File: src/rtl/rv_pkg.sv
// Shared RISC-V definitions: data width, funct3 codes, LSU state and fault
// encodings, plus the request precheck used when a request is accepted.
package rv_pkg;

    localparam int XLEN = 32;

    localparam logic [2:0] F3_B  = 3'd0;
    localparam logic [2:0] F3_H  = 3'd1;
    localparam logic [2:0] F3_W  = 3'd2;
    localparam logic [2:0] F3_BU = 3'd4;
    localparam logic [2:0] F3_HU = 3'd5;

    typedef enum logic [1:0] {
        LSU_IDLE,
        LSU_ACCESS,
        LSU_RESP
    } lsu_state_t;

    typedef enum logic [1:0] {
        FAULT_NONE,
        FAULT_MISALIGN,
        FAULT_ACCESS,
        FAULT_ILLEGAL
    } lsu_fault_t;

    // Illegal encoding beats misalignment.
    function automatic lsu_fault_t precheck(
        input logic       store,
        input logic [2:0] funct3,
        input logic [1:0] addr_lo
    );
        logic illegal;
        logic misalign;
        if (store)
            illegal = (funct3 >= 3'd3);
        else
            illegal = (funct3 == 3'd3) || (funct3 == 3'd6) ||
                      (funct3 == 3'd7);
        misalign = ((funct3[1:0] == 2'd1) && addr_lo[0]) ||
                   ((funct3[1:0] == 2'd2) && (addr_lo != 2'd0));
        if (illegal)
            return FAULT_ILLEGAL;
        else if (misalign)
            return FAULT_MISALIGN;
        else
            return FAULT_NONE;
    endfunction

endpackage

File: src/rtl/load_store_unit_if.sv
// Request/response handshake and data-memory port of the load/store unit.
// slave: the LSU side; master: execute stage plus memory side.
interface load_store_unit_if;
    import rv_pkg::*;

    logic            req_valid;
    logic            req_ready;
    logic            req_store;
    logic [2:0]      req_funct3;
    logic [XLEN-1:0] req_addr;
    logic [XLEN-1:0] req_wdata;

    logic            resp_valid;
    logic            resp_ready;
    logic [XLEN-1:0] resp_rdata;
    logic [1:0]      resp_fault;

    logic [XLEN-1:0] mem_addr;
    logic [XLEN-1:0] mem_wdata;
    logic [2:0]      mem_width;
    logic            mem_write_en;
    logic [XLEN-1:0] mem_rdata;
    logic            mem_fault;

    modport slave (
        input  req_valid, req_store, req_funct3, req_addr, req_wdata,
        input  resp_ready, mem_rdata, mem_fault,
        output req_ready, resp_valid, resp_rdata, resp_fault,
        output mem_addr, mem_wdata, mem_width, mem_write_en
    );

    modport master (
        output req_valid, req_store, req_funct3, req_addr, req_wdata,
        output resp_ready, mem_rdata, mem_fault,
        input  req_ready, resp_valid, resp_rdata, resp_fault,
        input  mem_addr, mem_wdata, mem_width, mem_write_en
    );

endinterface

File: src/rtl/load_extend.sv
// Combinational load-data extension selected by funct3.
// Ports: funct3 in, raw memory word in, extended data out.
module load_extend
    import rv_pkg::*;
(
    input  logic [2:0]      funct3,
    input  logic [XLEN-1:0] raw,
    output logic [XLEN-1:0] data
);

    always_comb begin
        data = raw;
        unique case (funct3)
            F3_B:    data = {{(XLEN-8){raw[7]}}, raw[7:0]};
            F3_H:    data = {{(XLEN-16){raw[15]}}, raw[15:0]};
            F3_BU:   data = {{(XLEN-8){1'b0}}, raw[7:0]};
            F3_HU:   data = {{(XLEN-16){1'b0}}, raw[15:0]};
            default: data = raw;
        endcase
    end

endmodule

File: src/rtl/load_store_unit.sv
// Load/store sequencer: IDLE -> ACCESS -> RESP, sole master of data memory.
// Ports: clock, reset_n (async low), bus (request/response + memory port).
module load_store_unit
    import rv_pkg::*;
#(
    parameter int MEM_SIZE = 1024
) (
    input  logic               clock,
    input  logic               reset_n,
    load_store_unit_if.slave   bus
);

    lsu_state_t      state;
    logic            store_q;
    logic [2:0]      funct3_q;
    logic [XLEN-1:0] addr_q;
    logic [XLEN-1:0] wdata_q;
    lsu_fault_t      pre_q;
    lsu_fault_t      fault_q;
    logic [XLEN-1:0] rdata_q;

    logic            access;
    logic            live;
    logic [XLEN:0]   span;
    logic            in_range;
    logic            acc_fault;
    logic [XLEN-1:0] ext;

    assign access = (state == LSU_ACCESS);
    assign live   = access && (pre_q == FAULT_NONE);

    // Extra bit keeps the end-of-access address from wrapping.
    assign span = {1'b0, addr_q}
                + (XLEN+1)'(4'd1 << funct3_q[1:0]);
    assign in_range  = (span <= (XLEN+1)'(MEM_SIZE));
    assign acc_fault = !in_range || bus.mem_fault;

    assign bus.mem_addr     = access ? addr_q : '0;
    assign bus.mem_wdata    = access ? wdata_q : '0;
    assign bus.mem_width    = access ? {1'b0, funct3_q[1:0]} : 3'd0;
    assign bus.mem_write_en = live && store_q && in_range;

    assign bus.req_ready  = (state == LSU_IDLE);
    assign bus.resp_valid = (state == LSU_RESP);
    assign bus.resp_rdata = bus.resp_valid ? rdata_q : '0;
    assign bus.resp_fault = bus.resp_valid ? fault_q : FAULT_NONE;

    load_extend u_ext (
        .funct3 (funct3_q),
        .raw    (bus.mem_rdata),
        .data   (ext)
    );

    always_ff @(posedge clock or negedge reset_n) begin
        if (!reset_n) begin
            state    <= LSU_IDLE;
            store_q  <= 1'b0;
            funct3_q <= 3'd0;
            addr_q   <= '0;
            wdata_q  <= '0;
            pre_q    <= FAULT_NONE;
            fault_q  <= FAULT_NONE;
            rdata_q  <= '0;
        end else begin
            unique case (state)
                LSU_IDLE: begin
                    if (bus.req_valid) begin
                        store_q  <= bus.req_store;
                        funct3_q <= bus.req_funct3;
                        addr_q   <= bus.req_addr;
                        wdata_q  <= bus.req_wdata;
                        pre_q    <= precheck(bus.req_store,
                                             bus.req_funct3,
                                             bus.req_addr[1:0]);
                        state    <= LSU_ACCESS;
                    end
                end
                LSU_ACCESS: begin
                    if (pre_q != FAULT_NONE) begin
                        fault_q <= pre_q;
                        rdata_q <= '0;
                    end else if (acc_fault) begin
                        fault_q <= FAULT_ACCESS;
                        rdata_q <= '0;
                    end else begin
                        fault_q <= FAULT_NONE;
                        rdata_q <= store_q ? '0 : ext;
                    end
                    state <= LSU_RESP;
                end
                LSU_RESP: begin
                    if (bus.resp_ready)
                        state <= LSU_IDLE;
                end
                default: state <= LSU_IDLE;
            endcase
        end
    end

endmodule

File: src/flat_wrapper.sv
// flat-port wrapper written by rule: the top's interface ports become plain ports
module load_store_unit_flat import rv_pkg::*;
#(
    parameter int MEM_SIZE = 1024
)
  (clock, reset_n, bus_req_valid, bus_req_store, bus_req_funct3, bus_req_addr, bus_req_wdata, bus_resp_ready, bus_mem_rdata, bus_mem_fault, bus_req_ready, bus_resp_valid, bus_resp_rdata, bus_resp_fault, bus_mem_addr, bus_mem_wdata, bus_mem_width, bus_mem_write_en);
  load_store_unit_if bus_i ();
  input  logic clock;
  input  logic reset_n;
  input wire logic [$bits(bus_i.req_valid)-1:0] bus_req_valid;
  input wire logic [$bits(bus_i.req_store)-1:0] bus_req_store;
  input wire logic [$bits(bus_i.req_funct3)-1:0] bus_req_funct3;
  input wire logic [$bits(bus_i.req_addr)-1:0] bus_req_addr;
  input wire logic [$bits(bus_i.req_wdata)-1:0] bus_req_wdata;
  input wire logic [$bits(bus_i.resp_ready)-1:0] bus_resp_ready;
  input wire logic [$bits(bus_i.mem_rdata)-1:0] bus_mem_rdata;
  input wire logic [$bits(bus_i.mem_fault)-1:0] bus_mem_fault;
  output wire logic [$bits(bus_i.req_ready)-1:0] bus_req_ready;
  output wire logic [$bits(bus_i.resp_valid)-1:0] bus_resp_valid;
  output wire logic [$bits(bus_i.resp_rdata)-1:0] bus_resp_rdata;
  output wire logic [$bits(bus_i.resp_fault)-1:0] bus_resp_fault;
  output wire logic [$bits(bus_i.mem_addr)-1:0] bus_mem_addr;
  output wire logic [$bits(bus_i.mem_wdata)-1:0] bus_mem_wdata;
  output wire logic [$bits(bus_i.mem_width)-1:0] bus_mem_width;
  output wire logic [$bits(bus_i.mem_write_en)-1:0] bus_mem_write_en;
  assign bus_i.req_valid = bus_req_valid;
  assign bus_i.req_store = bus_req_store;
  assign bus_i.req_funct3 = bus_req_funct3;
  assign bus_i.req_addr = bus_req_addr;
  assign bus_i.req_wdata = bus_req_wdata;
  assign bus_i.resp_ready = bus_resp_ready;
  assign bus_i.mem_rdata = bus_mem_rdata;
  assign bus_i.mem_fault = bus_mem_fault;
  assign bus_req_ready = bus_i.req_ready;
  assign bus_resp_valid = bus_i.resp_valid;
  assign bus_resp_rdata = bus_i.resp_rdata;
  assign bus_resp_fault = bus_i.resp_fault;
  assign bus_mem_addr = bus_i.mem_addr;
  assign bus_mem_wdata = bus_i.mem_wdata;
  assign bus_mem_width = bus_i.mem_width;
  assign bus_mem_write_en = bus_i.mem_write_en;
  load_store_unit #(.MEM_SIZE(MEM_SIZE)) u_core (.clock(clock), .reset_n(reset_n), .bus(bus_i));
endmodule
File: config.mk
export PLATFORM = ihp-sg13g2
export DESIGN_NAME = load_store_unit_flat
export DESIGN_NICKNAME = d
export VERILOG_FILES = /design/src/rtl/rv_pkg.sv /design/src/rtl/load_store_unit_if.sv /design/src/rtl/load_extend.sv /design/src/rtl/load_store_unit.sv /design/src/flat_wrapper.sv
export SDC_FILE = /design/constraint.sdc
export NUM_CORES = 1
export LEC_CHECK = 0
export ABC_AREA = 1
export CAP_MARGIN = 25
export CORE_AREA = 25 25 168 171
export DETAILED_ROUTE_END_ITERATION = 10
export DIE_AREA = 0 0 193 196
export DONT_BUFFER_PORTS = 1
export GPL_TIMING_DRIVEN = 0
export PLACE_DENSITY = 0.75
export SLEW_MARGIN = 0
export SYNTH_ARGS = -nofsm -noshare
export SYNTH_HDL_FRONTEND = slang
export SYNTH_SLANG_ARGS = --single-unit
File: constraint.sdc
create_clock -name clock -period 3.15 [get_ports clock]
set_input_delay 0.63 -clock clock [delete_from_list [all_inputs] [get_ports clock]]
set_output_delay 0.63 -clock clock [all_outputs]
set_load 0.005 [all_outputs]
Word-level counts from Yosys, hierarchy flattened
Index checks and enable logic that the tools add are counted.
{ "totals": {"word_cells": 60, "ramBits": 0, "latchBits": 0, "memories": 0, "output_inout_bits": 104, "mem_bits_ro": 0, "ff_bits": 106} }
{ "op_classes": {"div_mod_pow": 0, "shifts": 1, "n_lt_le_gt_ge": 2, "add_sub_neg": 1, "reduce_logical": 17, "muxes": 19, "bitwise": 0, "n_mul": 0, "n_eq_ne": 12} }
{ "op_table": {"columns": ["cell", "n"], "rows": [
  ["$mux W32", 6],
  ["$pmux W32 S4", 1],
  ["$add A32 B33 Y33", 1],
  ["$le A33 B11 Y1 const B", 1],
  ["$shl A1 B2 Y33 const A", 1],
  ["$mux W2", 7],
  ["$eq A3 B3 Y1 const B", 4],
  ["$pmux W2 S3", 1],
  ["$logic_and A1 B1 Y1", 5],
  ["$eq A2 B1 Y1 const B", 2],
  ["$eq A2 B2 Y1 const B", 2],
  ["$logic_not A2 Y1", 2],
  ["$logic_or A1 B1 Y1", 4],
  ["$mux W1", 4],
  ["$ne A2 B2 Y1 const B", 2],
  ["$reduce_and A2 Y1", 2],
  ["$reduce_bool A2 Y1", 2],
  ["$eq A3 B1 Y1 const B", 1],
  ["$eq A3 B2 Y1 const B", 1],
  ["$ge A3 B2 Y1 const B", 1],
  ["$logic_not A3 Y1", 1],
  ["$logic_not A1 Y1", 1]
]} }

Logic depth before layout (Yosys ltp)
{ "logic_depth": {"ltp_word": 7, "depth_mapped": 17, "ltp_nobuf": 14} }

By module
From an unflattened synthesis, not the netlist that was laid out.
{ "hier_totals": {"cells_unflattened": 725, "hier_area_um2": 10750.3} }
{ "by_module_without_submodules": {"columns": ["module", "area_each_um2", "cells_per_inst", "n_inst", "seq_area_each_um2"], "rows": [
  ["load_store_unit", 10213.3, 655, 1, 5192.8],
  ["load_extend", 537.1, 70, 1, 0.0]
]} }

Worst setup path before layout
Ideal clock, no wire load.
{ "synth_path": {"path_type": "reg-to-output", "start": "register u_core.funct3_q[1]", "end": "output bus_mem_write_en", "t_arrival_ps": 1063, "path_stages_with_launch": 11, "required_ps": 2520, "n_path_buf": 1, "slack_ps": 1457, "cell_sequence": "dfrbpq_1 > buf_8 > nor2_2 > nand4_1 > nand2_2 > nand3_1 > nor2b_2 > nand3_1 > nand2_1 > nand3_1 > nor4_1"} }
{ "synth_between": {"elab_chain_cells": 4} }
{ "synth_rtl": {"columns": ["element", "line", "rtl"], "rows": [
  ["start: declaration", "load_store_unit.sv:15", "logic [2:0] funct3_q;"],
  ["start signal: assignment", "load_store_unit.sv:69", "funct3_q <= bus.req_funct3;"],
  ["$shl A1 B2 Y33", "load_store_unit.sv:34", "+ (XLEN+1)'(4'd1 << funct3_q[1:0]);"],
  ["$add A32 B33 Y33", "load_store_unit.sv:34", null],
  ["$le A33 B11 Y1", "load_store_unit.sv:35", "assign in_range = (span <= (XLEN+1)'(MEM_SIZE));"],
  ["$logic_and A1 B1 Y1", "load_store_unit.sv:41", "assign bus.mem_write_en = live && store_q && in_range;"],
  ["end: declaration", "flat_wrapper.sv:25", "output wire logic [$bits(bus_i.mem_write_en)-1:0] bus_mem_write_en;"]
]} }
No other way between the ends.

Worst setup path in the final report
{ "layout_path": {"start": "register u_core.funct3_q[0]", "end": "output bus_mem_write_en"} }
Same word-level chain as after synthesis.

==> flow_metrics.py <==
metrics = {
    "status": {
        "outcome": "finished with violations",
        "violations": "fanout limit",
    },
    "job": {
        "drv_cap": 0,
    },
    "power_and_ir_drop": {
        "finalPower_mw": 5.03,
        "worst_ir_drop_vdd_v": 0.00358,
        "swShare_pct": 25.6,
        "p_comb_share_pct": 25.1,
        "switchingPower_mw": 1.29,
        "pwr-share-seq_pct": 51.9,
        "p_int_mw": 3.74,
        "power_density_mw_per_mm2": 458,
        "p_leak_nw": 654,
        "p_clk_share_pct": 23.0,
    },
    "cts": {
        "cts_setup_buffers": 0,
        "cts_tree": "built",
        "cts_max_path_buffers": 2,
        "clk_latency_ns": 0.30,
        "cts.sinks": 106,
        "ctsHoldBuffers": 0,
        "root_buffer": "buf_8",
        "htreeDepth": 4,
        "clk_pin_slew_ns": 0.03,
        "cts_made_buffers": 17,
        "ctsResizeCount": 0,
    },
    "min_path": {
        "hp-class": "reg2reg",
        "hold_path.startpoint": "u_core.rdata_q[3]",
        "min_path_cells": 2,
    },
    "worst_setup_path": {
        "cp_top_family": "simple AND/OR/NAND/NOR gates",
        "rrSetupSlack_ns": 1.28,
        "crit_required_ns": 2.52,
        "cp_num_cells": 9,
        "worst_ep_arrival_time_ns": 1.78,
        "critPathMaxFanout": 6,
        "crit_buf_inv": 0,
        "crit_slowest_cell": "nor4_1",
        "slowest_delay_ns": 0.34,
        "path_cells": "nor2_2 -> nand4_1 -> nand2_2 -> nand3_1 -> nor2b_2 -> nand3_1 -> nand2_1 -> nand3_1 -> nor4_1",
        "cp-startpoint": "u_core.funct3_q[0]",
        "r2r_start": "u_core.funct3_q[0]",
        "cpMostUsedCell": "nand3_1",
        "start_kind": "flop",
        "crit_path_end_kind": "primary output",
        "worstRegToRegCells": 14,
        "worst-setup-path-type": "reg2out",
    },
    "global_route": {
        "grt_max_degree": 107,
        "busiest_layer": "Metal2",
        "grt_use_metal2_pct": 20.3,
        "antenna_found_initial": 0,
        "grt_pass1_wl_um": 35000,
        "grt-ovfl-total": 0,
        "metal4_usage_pct": 0,
        "first_global_vias": 4556,
        "track_usage_pct": 8.50,
        "use_metal3_pct": 14.2,
    },
    "final_layout": {
        "layout.nets": 805,
        "insertedDiodeCount": 0,
        "syn2layout_area_growth_pct": 10.6,
        "layout-drive-gt1-share_pct": 4.12,
    },
    "synth": {
        "synth_top_area_cell": "dfrbpq_1",
        "syn_inst": 644,
        "ys_warn_count": 1,
        "synth_area_leaders": "dfrbpq_1 52%, nand2_1 7.6%, mux2_1 7.5%",
        "avgSynthCellArea_um2": 15.4,
        "yosys-top-cells-count": "106 x dfrbpq_1, 104 x nand2_1, 81 x nor2b_1, 72 x nor2_1, 62 x inv_1",
        "muxShareOfSynthArea_pct": 7.48,
        "synth_top_flop_cell": "dfrbpq_1",
        "synth-simple-area-share_pct": 26.8,
        "syn_nets": 749,
        "synthXorXnorAreaFrac_pct": 0,
        "synth.most_common_cell": "dfrbpq_1",
        "synth_area_mm2": 0.00995,
        "synth_cell_types": 22,
        "yosysSeqAreaShare_pct": 52.2,
        "ys_ff_latch": 106,
        "netlist.area_leader.share_pct": 52.2,
        "synth_compound_area_share_pct": 6.42,
        "synth_comb_area_leader": "simple AND/OR/NAND/NOR gates",
    },
    "detailed_routing": {
        "wl_metal4_um": 527,
        "initialDrtViolationCount": 314,
        "routed_wl_um": 23900,
        "routed_via_density": 6.21,
        "vias": 4375,
        "dr.pass1.iters": 4,
        "postRouteAntennaNets": 0,
        "drc_errors": 0,
        "routedWlPerCell_um": 34.0,
        "dr_wl_metal3_um": 11300,
        "wl_metal2_um": 12100,
    },
    "timing": {
        "slew_headroom_pct": 85.1,
        "rsz0062_at_grt": "false",
        "fmaxAchievable_ghz": 0.415,
        "setup_viol": 0,
        "fin_skew_ns": 0.00435,
        "fin_crit_sh_pct": 76.4,
        "drv_fanout": 1,
        "report.final.slew_viol_count": 0,
        "tightest_slew_ns": 0.373,
        "finalCriticalPeriod_ns": 2.41,
        "tns_ns": 0,
        "finalHoldViolCount": 0,
    },
    "die": {
        "die_h_um": 196,
        "io_pins": 209,
        "initial_core_util_pct": 48.6,
        "die_x_um": 193,
        "rows": 38,
        "core-area_mm2": 0.0205,
        "taps": 0,
        "die_area_mm2": 0.0378,
    },
    "placement": {
        "port-buffer-count": 0,
        "place.gp.congestion": 0.602,
        "dp_hpwl_um": 19600,
    },
}
[worst register-to-register path: cells and delay by family, from the launching register on]
| kind | cells | stage delay (ns) |
|---|---|---|
| buf+inv | 3 | 0.34 |
| flops | 1 | 0.23 |
| simple gates | 11 | 1.18 |
[metrics by stage]
step / utilization [%] / worst slack, ns / cell area, µm² / hold slack [ns] / std cells
after floorplan: - / 1.46 / 9950 / 0.269 / 644
after global placement: 48.6 / 1.04 / 9950 / 0.281 / 644
after detailed placement: 49.9 / 1.02 / 10200 / 0.282 / 680
after CTS: 53.7 / 0.682 / 11000 / 0.291 / 703
after global routing: 53.7 / 0.536 / 11000 / 0.305 / 704
final: 53.7 / 0.743 / 11000 / 0.293 / 704
[path summary, 6_finish.rpt]
kind,to
max,bus_mem_write_en
min,u_core.rdata_q[3]
max reg2reg,u_core.rdata_q[4]
min reg2reg,u_core.rdata_q[3]
max in group asynchronous,u_core.wdata_q[30]
min in group asynchronous,u_core.wdata_q[6]
[power by group through the flow]
stage	sequential, mW	clock [mW]	combinational [mW]
floorplan	2.57	0	0.910
global placement	2.61	0	1.16
detailed placement	2.62	0	1.27
CTS	2.61	1.18	1.27
global route	2.65	1.23	1.41
finish	2.61	1.16	1.26
[flip-flops by register name, indices dropped and copies added, names as in the netlist]
register,flops
u_core.addr_q,32
u_core.rdata_q,32
u_core.wdata_q,32
u_core.funct3_q,3
u_core.fault_q,2
u_core.pre_q,2
u_core.state,2
u_core.store_q,1
[layout make-up]
class                           instances  area [µm²]
Buffer                                 39         365
Clock buffer                           17         749
Clock inverter                          6        32.7
Fill cell                            1140        9480
Inverter                               62         337
Multi-Input combinational cell        436        4050
Sequential cell                       106        5190
Tie cell                                1        7.26
Timing Repair Buffer                   37         269
[logic make-up after synthesis]
logic type,count (synthesis)
AOI/OAI and AO/OA,70
buffers and inverters,101
DFF,106
muxes,41
other,1
and+or+nand+nor,325
[placed cells by master, fill, tap and decap left out, drive strengths merged, types with 7 or more instances in the layout]
cell / instances
inv: 68
buf: 93
nor2: 73
nand2: 107
dfrbpq: 106
o21ai: 31
a21oi: 38
mux2: 41
nor3: 7
nor2b: 83
nand3: 46
[routing by layer]
metal / share of wire (%) / vias to the layer above
Metal1: - / 2244
Metal2: 51 / 2043
Metal3: 47 / 88
Metal4: 2.2 / 0
Metal5: 0 / -
No activity file was read; power rests on OpenSTA's default activity.
